File: src/rtl/jtkicker_objscan.sv
// jtkicker_objscan: per-line object table walker that issues sprite draw requests.
// Define JTKICKER_OBJLIMIT_EN to cap draws per line at MAX_LINE and flag ovf.
module jtkicker_objscan #(
  parameter int OBJ_N     = 24,
  parameter int OBJ_H     = 16,
  parameter int REV_SCAN  = 1,
  parameter int ADJ_SPLIT = 19,
  parameter int LARGE_ROM = 0,
  parameter int MAX_LINE  = 16,
  localparam int VW = $clog2(OBJ_H),
  localparam int AW = $clog2(OBJ_N) + 1
)(
  input  logic          clk,
  input  logic          rst,
  input  logic          cen,
  input  logic          hinit,
  input  logic [7:0]    vrender,
  input  logic          flip,
  output logic [AW-1:0] tbl_addr,
  input  logic [7:0]    tbl_lo,
  input  logic [7:0]    tbl_hi,
  input  logic          dr_busy,
  output logic          dr_start,
  output logic [8:0]    dr_code,
  output logic [7:0]    dr_xpos,
  output logic [7:0]    dr_attr,
  output logic [VW-1:0] dr_v,
  output logic          scan_busy,
  output logic          ovf
);
  localparam int IW = AW - 1;
  localparam logic [IW-1:0] FIRST = REV_SCAN != 0 ? IW'(OBJ_N - 1) : '0;
  localparam logic [IW-1:0] LAST  = REV_SCAN != 0 ? '0 : IW'(OBJ_N - 1);
`ifdef JTKICKER_OBJLIMIT_EN
  localparam bit LIM_EN = 1'b1;
`else
  localparam bit LIM_EN = 1'b0;
`endif
  typedef enum logic [1:0] {IDLE, ATTR, CODE, GAP} state_t;
  state_t        r_st;
  logic [IW-1:0] r_idx;
  logic          r_byte, r_hin_l, r_hinit_x;
  logic [6:0]    r_cnt;
  logic [7:0]    w_vrf, w_dry, w_ydiff;
  logic          w_adj, w_inzone, w_lim;
  assign w_vrf    = vrender ^ {8{flip}};
  assign w_adj    = REV_SCAN != 0 ? 32'(r_idx) < ADJ_SPLIT : 32'(r_idx) > ADJ_SPLIT;
  assign w_dry    = ~tbl_lo + (w_adj ? (flip ? 8'hFF : 8'h01) : 8'h00);
  // 9-bit upper bound so objects straddling line 255 never wrap onto line 0
  assign w_inzone = w_dry >= w_vrf && {1'b0, w_dry} < {1'b0, w_vrf} + 9'(OBJ_H);
  assign w_ydiff  = w_vrf - w_dry - 8'd1;
  assign w_lim    = LIM_EN && 32'(r_cnt) >= MAX_LINE;
  assign tbl_addr  = {r_idx, r_byte};
  assign scan_busy = r_st != IDLE;
  always_ff @(posedge clk) begin
    if (rst) begin
      r_st      <= IDLE;
      r_idx     <= '0;
      r_byte    <= 1'b0;
      r_hin_l   <= 1'b0;
      r_hinit_x <= 1'b0;
      r_cnt     <= '0;
      dr_start  <= 1'b0;
      ovf       <= 1'b0;
      dr_code   <= '0;
      dr_xpos   <= '0;
      dr_attr   <= '0;
      dr_v      <= '0;
    end else begin
      r_hin_l <= hinit;
      if (hinit && !r_hin_l) r_hinit_x <= 1'b1;
      else if (cen) r_hinit_x <= 1'b0;
      if (cen) begin
        dr_start <= 1'b0;
        if (r_hinit_x) begin
          r_st   <= ATTR;
          r_idx  <= FIRST;
          r_byte <= 1'b0;
          r_cnt  <= '0;
          ovf    <= 1'b0;
        end else case (r_st)
          ATTR: if (!dr_busy) begin
            dr_xpos <= tbl_hi;
            dr_attr <= tbl_lo;
            r_byte  <= 1'b1;
            r_st    <= CODE;
          end
          CODE: begin
            dr_code <= {LARGE_ROM != 0 && dr_attr[0], tbl_hi};
            dr_v    <= w_ydiff[VW-1:0];
            r_idx   <= REV_SCAN != 0 ? r_idx - IW'(1) : r_idx + IW'(1);
            r_byte  <= 1'b0;
            if (w_inzone && !w_lim) begin
              dr_start <= 1'b1;
              r_cnt    <= r_cnt + 7'd1;
            end
            if (w_inzone && w_lim) ovf <= 1'b1;
            r_st <= r_idx == LAST ? IDLE : GAP;
          end
          GAP: r_st <= ATTR;
          default: ;
        endcase
      end
    end
  end
endmodule
File: config.mk
export PLATFORM = ihp-sg13g2
export DESIGN_NAME = jtkicker_objscan
export DESIGN_NICKNAME = d
export VERILOG_FILES = /design/src/rtl/jtkicker_objscan.sv
export SDC_FILE = /design/constraint.sdc
export NUM_CORES = 1
export LEC_CHECK = 0
export ABC_AREA = 0
export BUFFER_PORTS_ARGS = -buffer_cell sg13g2_buf_2
export CAP_MARGIN = 20
export CORE_ASPECT_RATIO = 1.5
export CORE_MARGIN = 22
export CORE_UTILIZATION = 59
export DETAILED_ROUTE_END_ITERATION = 12
export GPL_TIMING_DRIVEN = 0
export HOLD_SLACK_MARGIN = 0.05
export PLACE_DENSITY = 0.95
export SETUP_SLACK_MARGIN = 0.1
export SYNTH_ARGS = -nofsm -noshare
export SYNTH_HDL_FRONTEND = slang
export SYNTH_SLANG_ARGS = --single-unit
export TNS_END_PERCENT = 50
File: constraint.sdc
create_clock -name clk -period 2.25 [get_ports clk]
set_input_delay 0.1125 -clock clk [delete_from_list [all_inputs] [get_ports clk]]
set_output_delay 0.1125 -clock clk [all_outputs]
set_load 0.01 [all_outputs]
Word level (Yosys, flattened, before mapping)
Index checks and enable logic that the tools add are counted.
- bits in registers: 40
- input port bits: 30
- output and inout port bits: 38
- word-level logic and storage cells: 59
- add/sub/neg operators: 5
- order comparisons: 3
- equal/unequal tests: 4
- mux-type cells: 17
- bitwise operators: 4
- reductions and logical operators: 15
- operators by type and width (cell ; count):
    8-bit two-way mux ; 2
    5-bit two-way mux ; 2
    8-bit by 5-bit adder with 9-bit output (second input constant) ; 1
    8-bit by 9-bit less-than comparator with 1-bit output ; 1
    3-bit AND reduction ; 3
    8-bit adder ; 1
    8-bit >= comparator ; 1
    1-bit two-way mux ; 8
    8-bit inverter ; 1
    8-bit XOR ; 1
    2-bit two-way mux ; 3
    2-bit case mux with 3 select lines ; 1
    2-bit nonzero test ; 3
    5-bit zero test ; 1
    5-bit less-than comparator (second input constant) ; 1
    5-bit by 1-bit subtractor with 5-bit output (second input constant) ; 1
    2-bit equality test (second input constant) ; 2
    2-bit AND reduction ; 2
    4-bit AND reduction ; 1
    4-bit nonzero test ; 1
    4-bit by 1-bit subtractor with 4-bit output (second input constant) ; 1
    4-bit subtractor ; 1
    3-bit != test (second input constant) ; 1
    3-bit nonzero test ; 1
    5 further kinds ; 7

Depth between registers and ports, before layout
Gate-level depths: netlist of run 1.
- word-level depth: 8
- gate-level depth with buffers: 11
- gate-level depth less buffers: 9

Worst setup path before layout of run 1
Ideal clock, no wire load.
- path kind: reg2reg
- start point: register r_idx[0]
- end point: register dr_start
- setup time: 119 ps
- data arrival time: 1378 ps
- slack: 753 ps
- stages on the path, launching flop included: 10
- buffers on the path: 0
- period minus slack after synthesis: 1497 ps
- cells stage by stage: dfrbpq_1 > nand2_1 > a21oi_1 > o21ai_1 > a21o_1 > a221oi_1 > and3_1 > a22oi_1 > or3_1 > nand3_1
- longest elaborated chain between the ends: 8
- elaborated cells between the ends (all ways): 9
- RTL lines (element ; RTL line ; source):
    start, declared ; 41 ; logic [IW-1:0] r_idx;
    start signal, assigned ; 91 ; r_idx <= REV_SCAN != 0 ? r_idx - IW'(1) : r_idx + IW'(1);
    5-bit less-than comparator (*) ; 47 ; assign w_adj = REV_SCAN != 0 ? 32'(r_idx) < ADJ_SPLIT : 32'(r_idx) > ADJ_SPLIT;
    8-bit two-way mux (*) ; 48 ; assign w_dry = ~tbl_lo + (w_adj ? (flip ? 8'hFF : 8'h01) : 8'h00);
    8-bit adder (*) ; 48 ;
    8-bit by 9-bit less-than comparator with 1-bit output or 8-bit >= comparator (tied branches) ; 50 ; assign w_inzone = w_dry >= w_vrf && {1'b0, w_dry} < {1'b0, w_vrf} + 9'(OBJ_H);
    1-bit logical AND (*) ; 50 ;
    1-bit two-way mux (*) ; 93 ; if (w_inzone && !w_lim) begin
    1-bit two-way mux (*) ; 81 ; end else case (r_st)
    1-bit two-way mux (*) ; 75 ; if (r_hinit_x) begin
    end signal, assigned ; 63 ; dr_start <= 1'b0;
    end signal, assigned ; 74 ; dr_start <= 1'b0;
    end signal, assigned ; 94 ; dr_start <= 1'b1;
    end, declared ; 23 ; output logic dr_start,
Mark *: on every way between the ends. The rest lies on a longest branch, timed or not.
A chain may end at the register's enable or synchronous reset.

Worst setup path in the final report of run 1
Ends and elaborated chain as after synthesis.

==> results of run 1 <==
cell usage after synthesis, drive strengths merged, types with 7 or more instances:
cell	n	area, µm²
a21oi	46	417
nor3	12	109
buf	22	178
nand2b	7	63.5
and2	9	81.6
nand2	66	479
inv	11	59.9
dfrbpq	39	1910
xnor2	18	261
nand3	10	90.7
nor2	17	123
o21ai	22	200
state kept, by name, summed over array words and instances (netlist names):
name and flops:
r_idx 5, r_hinit_x 1, dr_start 1, dr_v 4, dr_attr 8, dr_xpos 8
r_byte 1, r_hin_l 1, dr_code 8, r_st 2
how the worst max path moves through the flow:
stage                   start       end  slack (ns)  cells after the start
global route         r_idx[0]  dr_start        0.24                     12
CTS                  r_idx[0]  dr_start        0.40                     12
global placement    tbl_lo[1]  dr_start        0.56                     10
finish               r_idx[0]  dr_start        0.35                     12
floorplan            r_idx[0]  dr_start        0.75                      9
detailed placement       flip  dr_start        0.37                     12
cell families after synthesis:
family	Yosys count	share of synthesized area, %
XOR/XNOR	23	7.07
flip-flops	39	40.5
AO/OA/AOI/OAI	81	16.6
other	2	0.307
buffers and inverters	33	5.03
multiplexers	4	1.54
AND/OR/NAND/NOR	156	28.9
power by group:
group          internal [mW]  switching (mW)
logic                 0.0792           0.111
clock network          0.148           0.147
registers              0.950         0.00654
stage by stage:
stage / worst slack, ns / util [%] / power [mW] / cell area (µm²)
2_1_floorplan: 0.753 / - / 1.09 / 5000
3_3_place_gp: 0.560 / 72.4 / 1.14 / 5560
3_5_place_dp: 0.372 / 74.1 / 1.15 / 5690
4_1_cts: 0.395 / 76.1 / 1.45 / 5840
5_1_grt: 0.244 / 76.1 / 1.49 / 5840
6_report: 0.354 / 76.1 / 1.44 / 5840
layer usage:
layer   up-vias  routed length, µm  track usage (%)
Metal5        -                 20                0
Metal4        5                815           0.0530
Metal3      163               3750             9.94
Metal2     1183               6190             25.4
Metal1     1407                  -                -
final cells by class:
cell class	count	area (µm²)	share of cell area, %
Tie cell	41	298	5.09
Multi-Input combinational cell	264	2560	43.8
Inverter	11	59.9	1.03
Buffer	22	178	3.04
Timing Repair Buffer	80	700	12.0
Sequential cell	39	1910	32.7
Clock buffer	9	131	2.24
Clock inverter	1	5.44	0.0932
repair_timing:
action,CTS,global route
hold endpoints to repair,1,0
hold buffers,1,0
gates resized for setup,0,0
worst register-to-register path: stages, from the launching register on:
cell	delay, ns
dfrbpq_1	0.19
buf_1	0.14
nand2_1	0.09
a21o_1	0.11
buf_1	0.09
buf_1	0.18
o21ai_1	0.11
a221oi_1	0.24
o21ai_1	0.12
a21oi_1	0.16
a21oi_1	0.13
o21ai_1	0.13
nand3_1	0.09
==> summary.txt, run 1 <==
Timing
  • RSZ-0062 raised after global routing: false
  • Min Tclk post-route: 1.90 ns
  • Total negative slack: 0 ns
  • Final hold vios: 0
  • Max Clock Freq: 527 MHz
  • Slew margin rel.: between 80% and 90%
  • Max-fanout violation count: 0
  • Period utilisation layout: ~84%
  • Worst hold slack: around 0.071 ns
  • Setup violations, final: 0
  • Worst Clk Skew: ~0.0040 ns
  • Slew @ Worst Pin: 0.251 ns
  • Final slew viol count: 0

Setup path
  • Cell breakdown of the critical path: buf_1, nand2_1, a21o_1, buf_1, buf_1, o21ai_1, a221oi_1, o21ai_1, a21oi_1, a21oi_1, o21ai_1, nand3_1
  • Worst Path Max Fanout: 8
  • R2r startpoint: r_idx[0]
  • R2r worst-path depth: 12
  • Reg2reg end: dr_start
  • Max incr delay on CP: around 0.24 ns
  • Worst Path Arrival: around 2.0 ns
  • Kind of cell adding the most delay to the critical path: compound AO/OA/AOI/OAI gates
  • Crit path kind: reg -> reg
  • WP data required: 2.35 ns
  • Buffers and inverters on the worst path: 3
  • Reg2Reg Setup Slack: 0.35 ns
  • Crit. End Element: register
  • Highest-delay cell along the critical path: a221oi_1
  • Crit start category: register

Synthesis
  • Post-Syn Area: 4720 µm²
  • Syn_area_per_cell: 14.0 µm²
  • Post-synthesis cell type count: 31
  • Synth Register Bits: 39
  • Synth warnings: 1
  • Post-Synthesis Cells: around 340
  • Ys flop type: dfrbpq_1
  • Sequential share of the synthesized area: 40.5%

Hold path
  • Worst hold endpoint: dr_xpos[3]
  • Hold path start: tbl_hi[3]
  • HP Class: in -> reg
  • Hold Path Cell Cnt: 3

CTS
  • Root Driver: buf_4
  • # clock sinks: 39
  • Post-CTS setup buffers: 0
  • TritonCTS clock tree: built
  • CTS clock-pin slew for the worst setup and hold paths: around 0.040 ns
  • Inserted Clock Buffers: 9
  • CTS H-tree lvls: 3
  • CTS Buffer Depth: 2
  • Worst-Skew Late Latency: 0.22 ns

Placed design
  • Placed Instances: 456
  • Hpwl dp: approximately 9000 µm
  • Count of input and output buffers: 61
  • Routability cong.: 0.528

Global routing
  • Largest net degree at the start of global routing: 9
  • Total congestion overflow: 0
  • Vias in the first global route: 2561
  • Tot GR Track Use: 8.33%
  • Initial antenna violation count: 0
  • First-pass GRT wire length: 16700 µm

Finish
  • Synth-to-layout area growth: 23.7%
  • Fin nets: 498
  • # diodes: 0
  • Layout cell share with drive strength beyond 1: 15.6%
  • Post-route insts no fill: 467
  • Filler Cell Count: 366
  • Commonest non-fill, non-tap cells in the layout: nand2_1, buf_2, a21oi_1, dfrbpq_1, tiehi
  • Commonest non-fill, non-tap cell in the layout: nand2_1

Route
  • Drt via density: 5.91
  • TritonRoute pass-1 iters: 4
  • Number of remaining DRC errors: 0
  • DRT iter0 DRCs: 170
  • DRT Wirelength: 10800 µm
  • Final ANT Viol Nets: 0
  • WL per Instance: 23.1 µm
  • Via Count: between 2000 and 3000

Pwr
  • Worst VDD drop: 8860 µV
  • PwrDens: 247 nW/µm²
  • Static Leak: 141 nW

Floorplanning
  • Die width: 117 µm
  • Initial Util: 61.5%
  • Row count: 28
  • Io pins: slightly below 70
  • # Taps: 0
  • Core region area: ~7700 µm²
  • DIE AREA: 18000 µm²
  • Die height: 154 µm

Status
  • Run status: complete, no violations

Job
  • Max_cap viols: 0
Note: power is estimated with default switching activity, not from simulation.
==> inputs of run 2 (changes only) <==
- CORE_UTILIZATION: 59 -> 55
- PLACE_DENSITY: 0.95 -> 0.91
- clock period: 2.25 -> 1.8 ns (I/O delays scaled with it)
==> run 2 against run 1 <==
Against the previous run:
- non-clock buffer count increased by 13
- critical endpoint unchanged
- clock skew about the same
- largest cell class unchanged
- sequential power increased by 26%
- combinational power increased by 34%
- register-to-register slack got worse by 0.14 ns
- largest power group unchanged
- design area increased by 3.9%
- utilization decreased by 2.6 points
- final cell count increased by 2.8%
==> summary.txt, run 2 (synthesized netlist as in run 1, its figures left out) <==
CTS
  • TritonCTS clock tree: built
  • Inserted Clock Buffers: 9
  • CTS H-tree lvls: 3
  • Worst-Skew Late Latency: 0.22 ns
  • # clock sinks: 39
  • Root Driver: buf_4
  • CTS Buffer Depth: 2
  • CTS clock-pin slew for the worst setup and hold paths: 0.04 ns

Route
  • TritonRoute pass-1 iters: 5
  • DRT iter0 DRCs: 213
  • Via Count: 2800
  • Final ANT Viol Nets: 0
  • Drt via density: a little under 6
  • WL per Instance: about 23 µm
  • DRT Wirelength: 11000 µm
  • Number of remaining DRC errors: 0

Floorplanning
  • Die width: 120 µm
  • Row count: 29
  • Die height: 157 µm
  • Initial Util: a little under three fifths
  • # Taps: 0
  • Io pins: 68
  • Core region area: 8260 µm²
  • DIE AREA: 18800 µm²

Timing
  • Final hold vios: 0
  • RSZ-0062 raised after global routing: false
  • Min Tclk post-route: 1.60 ns
  • Post-route worst setup slack: about 0.20 ns
  • Final slew viol count: 0
  • Slew @ Worst Pin: 0.272 ns
  • Setup violations, final: 0
  • Worst Clk Skew: 0.00356 ns
  • Worst hold slack: slightly below 0.07 ns
  • Period utilisation layout: 89.0%
  • Max-fanout violation count: 0
  • Max Clock Freq: 624 MHz
  • Slew margin rel.: slightly below 90%

Job
  • Max_cap viols: 0

Finish
  • Final core occ: 73.5%
  • Synth-to-layout area growth: 28.6%
  • Filler Cell Count: 412
  • FF/Latch Area: about 1900 µm²
  • # diodes: 0
  • Footprint of the multi-input gates: between 2000 and 3000 µm²
  • Commonest non-fill, non-tap cell in the layout: nand2_1
  • Commonest non-fill, non-tap cells in the layout: nand2_1, buf_2, a21oi_1
  • Layout cell share with drive strength beyond 1: 16.9%
  • Fin nets: around 500
  • Top Registers: dr_attr x8, dr_code x8, dr_xpos x8

Global routing
  • Tot GR Track Use: 8.10%
  • First-pass GRT wire length: 16600 µm
  • Vias in the first global route: 2543
  • Initial antenna violation count: 0
  • Total congestion overflow: 0
  • Largest net degree at the start of global routing: 9

Setup path
  • Worst Path Max Fanout: 8
  • Crit path kind: in -> reg
  • Worst Path Arrival: ~1.7 ns
  • Crit start category: input port
  • Crit. End Element: register
  • WP data required: 1.90 ns

Placed design
  • Hpwl dp: between 8000 and 9000 µm
  • Routability cong.: 0.506
  • Setup WS pre-CTS: -0.0496 ns
  • Count of input and output buffers: 61

Pwr
  • PwrDens: 300 nW/µm²
  • Static Leak: 167 nW
  • Worst VDD drop: between 3000 and 4000 µV

Hold path
  • HP Class: in -> reg

Status
  • Run status: complete, no violations
[run 2: cell count changes in the layout (fill, tap and decap cells not counted)]
cell	change
a21oi_1	-3
a21oi_2	+3
buf_4	+2
nand2_1	-1
buf_1	+1
nor2_1	-1
nand2_2	+1
dlygate4sd3_1	+9
buf_8	+1
nor2_2	+1
[run 2: area by class of cell]
cell class	instances	area share, %
multi-input combinational	264	42.5
tie	41	4.90
sequential	39	31.5
buffer	22	2.93
timing repair buffer	93	14.9
clock inverter	1	0.0897
clock buffer	9	2.15
inverter	11	0.986
[run 2: worst paths after layout]
path / end / depth (start not counted) / slack [ns] / from
hold reg to reg: r_byte / 2 / 0.29 / r_byte
setup / recovery: dr_start / 12 / 0.20 / flip
hold / removal: dr_v[3] / 4 / 0.07 / rst
setup reg to reg: dr_start / 11 / 0.21 / r_idx[0]
[run 2: report_power, final]
| group | switching, mW | internal [mW] |
|---|---|---|
| logic | 0.141 | 0.113 |
| registers | 0.00863 | 1.19 |
| clock network | 0.187 | 0.185 |
[run 2: metal layers]
metal	global-route usage [%]	routed length, µm
Metal5	0	0
Metal4	0.386	687
Metal3	10.1	4080
Metal2	23.9	6240
[run 2: critical path, cell delays in order]
cell and delay (ns):
buf_8 0.05, buf_1 0.16, buf_1 0.15, buf_1 0.20, buf_1 0.15, buf_1 0.20
xnor2_1 0.20, o21ai_1 0.10, a21oi_2 0.10, a21oi_1 0.10, o21ai_1 0.12, nand3_1 0.09
[run 2: through the flow]
step                cell area, µm²  std cells  setup TNS (ns)  power, mW
CTS                           6000        476               0       1.82
floorplan                     5000        377               0       1.36
global placement              5560        438               0       1.42
global route                  6070        480               0       1.89
detailed placement            5690        456         -0.0496       1.44
finish                        6070        480               0       1.82
[run 2: timing repair]
action                                  in CTS  in global routing
cloned                                       0                  0
resized for setup                            6                  6
pin swaps                                    1                  6
setup buffers                                1                  3
endpoints found under the setup margin       1                  2
hold buffers                                 9                  1
endpoints found under the hold margin       13                  1
==> inputs of run 3 (changes only) <==
- CELL_PAD_IN_SITES_DETAIL_PLACEMENT: default -> 1
- CELL_PAD_IN_SITES_GLOBAL_PLACEMENT: default -> 2
- CORE_UTILIZATION: 55 -> 34
==> run 3 against run 2 <==
Against the previous run:
- worst hold slack improved by 0.0062 ns
- first-iteration DRC count fell by 18%
- via count decreased by 7.2%
- critical path depth stayed put
- count of clock-buffer cells in the layout is the same
==> summary.txt, run 3 (synthesized netlist as in run 1, its figures left out) <==
Hold path
  • Hold path start: hinit
  • Worst hold endpoint: r_hin_l
  • HP Class: in -> reg
  • Hold Path Cell Cnt: 2

Setup path
  • Highest-delay cell along the critical path: a221oi_1
  • Buffers and inverters on the worst path: 3
  • R2r startpoint: r_idx[0]
  • R2r worst-path depth: 12
  • Max incr delay on CP: approximately 0.21 ns
  • CP dominant cell by count: and3_1
  • WP data required: 1.86 ns
  • Reg2Reg Setup Slack: 0.17 ns
  • Worst Path Max Fanout: 8
  • Worst Path Arrival: 1.69 ns
  • Kind of cell adding the most delay to the critical path: simple AND/OR/NAND/NOR gates
  • Crit. End Element: register
  • Cell breakdown of the critical path: buf_2, nand2_2, a21o_1, buf_1, buf_4, and3_1, nor4_1, a221oi_1, and3_1, a22oi_1, or3_1, nand3_1
  • Reg2reg end: dr_start
  • Crit path kind: reg -> reg
  • Crit start category: register

CTS
  • Inserted Clock Buffers: 9
  • CTS clock-pin slew for the worst setup and hold paths: 0.03 ns
  • Root Driver: buf_8
  • # clock sinks: 39
  • # hold bufs at CTS: 0
  • CTS Buffer Depth: 2
  • TritonCTS clock tree: built
  • Worst-Skew Late Latency: between 0.15 and 0.2 ns
  • CTS H-tree lvls: 3

Floorplanning
  • Io pins: between 60 and 70
  • Die width: approximately 140 µm
  • Die height: between 150 and 200 µm
  • Initial Util: 34.2%
  • # Taps: 0
  • DIE AREA: 26400 µm²
  • Row count: 38
  • Core region area: 13800 µm²

Timing
  • Worst Clk Skew: 0.00356 ns
  • Final hold vios: 0
  • Period utilisation layout: about nine tenths
  • Max Clock Freq: 615 MHz
  • RSZ-0062 raised after global routing: false
  • Slew @ Worst Pin: around 0.28 ns
  • Max-fanout violation count: 0
  • Final slew viol count: 0
  • Min Tclk post-route: 1.63 ns
  • Setup violations, final: 0
  • Slew margin rel.: 88.7%
  • Worst hold slack: 0.0752 ns

Job
  • Max_cap viols: 0

Route
  • DRT iter0 DRCs: roughly 180
  • Final ANT Viol Nets: 0
  • WL Metal3: ~4400 µm
  • DRT Wirelength: about 12000 µm
  • Metal2 Routed Length: 7610 µm
  • Number of remaining DRC errors: 0
  • TritonRoute pass-1 iters: 4
  • WL per Instance: 26.2 µm
  • Metal4 wire length: 329 µm
  • Via Count: approximately 2600
  • Drt via density: 5.53

Placed design
  • Placed cell area: about 5700 µm²
  • Placed Instances: 456
  • Routability cong.: 0.499
  • Hpwl dp: approximately 10000 µm
  • Count of input and output buffers: 61

Finish
  • Layout cell share with drive strength beyond 1: 17.9%
  • Filler Cell Count: 1043
  • Footprint of the multi-input gates: 2590 µm²
  • Post-route insts no fill: 470
  • Commonest non-fill, non-tap cells in the layout: nand2_1, buf_2, a21oi_1, tiehi
  • Fin nets: 501
  • Top Registers: dr_attr x8, dr_code x8, dr_xpos x8
  • # diodes: 0
  • Final core occ: 43.5%
  • FF/Latch Area: 1910 µm²
  • Commonest non-fill, non-tap cell in the layout: nand2_1
  • Synth-to-layout area growth: 26.9%
  • Finished Cell Area: around 6000 µm²

Global routing
  • Initial antenna violation count: 0
  • Total congestion overflow: 0
  • Largest net degree at the start of global routing: 9
  • First-pass GRT wire length: roughly 19000 µm
  • Tot GR Track Use: 6.49%
  • Vias in the first global route: roughly 2700

Status
  • Run status: complete, no violations

Pwr
  • Static Leak: 462 nW
  • PwrDens: about 340 nW/µm²
  • Worst VDD drop: 2500 µV
[run 3: changes by cell type in the layout (fill, tap and decap cells not counted)]
cell | before | now
buf_1 | 39 | 38
buf_8 | 2 | 11
dlygate4sd3_1 | 10 | 0
buf_4 | 11 | 1
buf_2 | 62 | 64
a21oi_1 | 43 | 42
dfrbpq_1 | 39 | 38
a21oi_2 | 3 | 4
dfrbpq_2 | 0 | 1
[run 3: through the flow]
stage	setup WS, ns	TNS, ns	total power, mW
2_1_floorplan	0.303	0	1.36
3_3_place_gp	0.0287	0	1.43
3_5_place_dp	-0.0492	-0.0492	1.45
4_1_cts	0.122	0	2.06
5_1_grt	0.102	0	2.12
6_report	0.174	0	2.04
[run 3: power breakdown]
part / switching [mW] / internal, mW
registers: 0.00905 / 1.19
logic: 0.143 / 0.101
clock network: 0.231 / 0.368
total: 0.383 / 1.66
[run 3: what timing repair did]
action                                  in CTS  in global routing
cloned                                       0                  0
endpoints found under the hold margin        0                  0
gates resized for setup                      8                  5
setup buffers                                1                  3
endpoints found under the setup margin       1                  1
pin swaps                                    1                  5
[run 3: worst max path at each step]
stage	slack (ns)	depth (start not counted)	start	endpoint
3_5_place_dp	-0.05	11	r_idx[0]	dr_start
6_report	0.17	12	r_idx[0]	dr_start
5_1_grt	0.10	12	r_idx[0]	dr_start
4_1_cts	0.12	11	r_idx[0]	dr_start
2_1_floorplan	0.30	9	r_idx[0]	dr_start
3_3_place_gp	0.03	9	r_idx[0]	dr_start
[run 3: layer usage]
metal	part of all wire, %	track usage [%]
Metal2	62	18.9
Metal5	0	0
Metal3	36	8.22
Metal4	2.7	0.175
[run 3: cell type report]
class                      count  share of cell area [%]
clock inverter                 1                  0.0908
tie                           41                    4.97
multi-input combinational    264                    43.2
sequential                    39                    31.9
timing repair buffer          83                    12.4
buffer                        22                    2.97
inverter                      11                   0.999
clock buffer                   9                    3.54
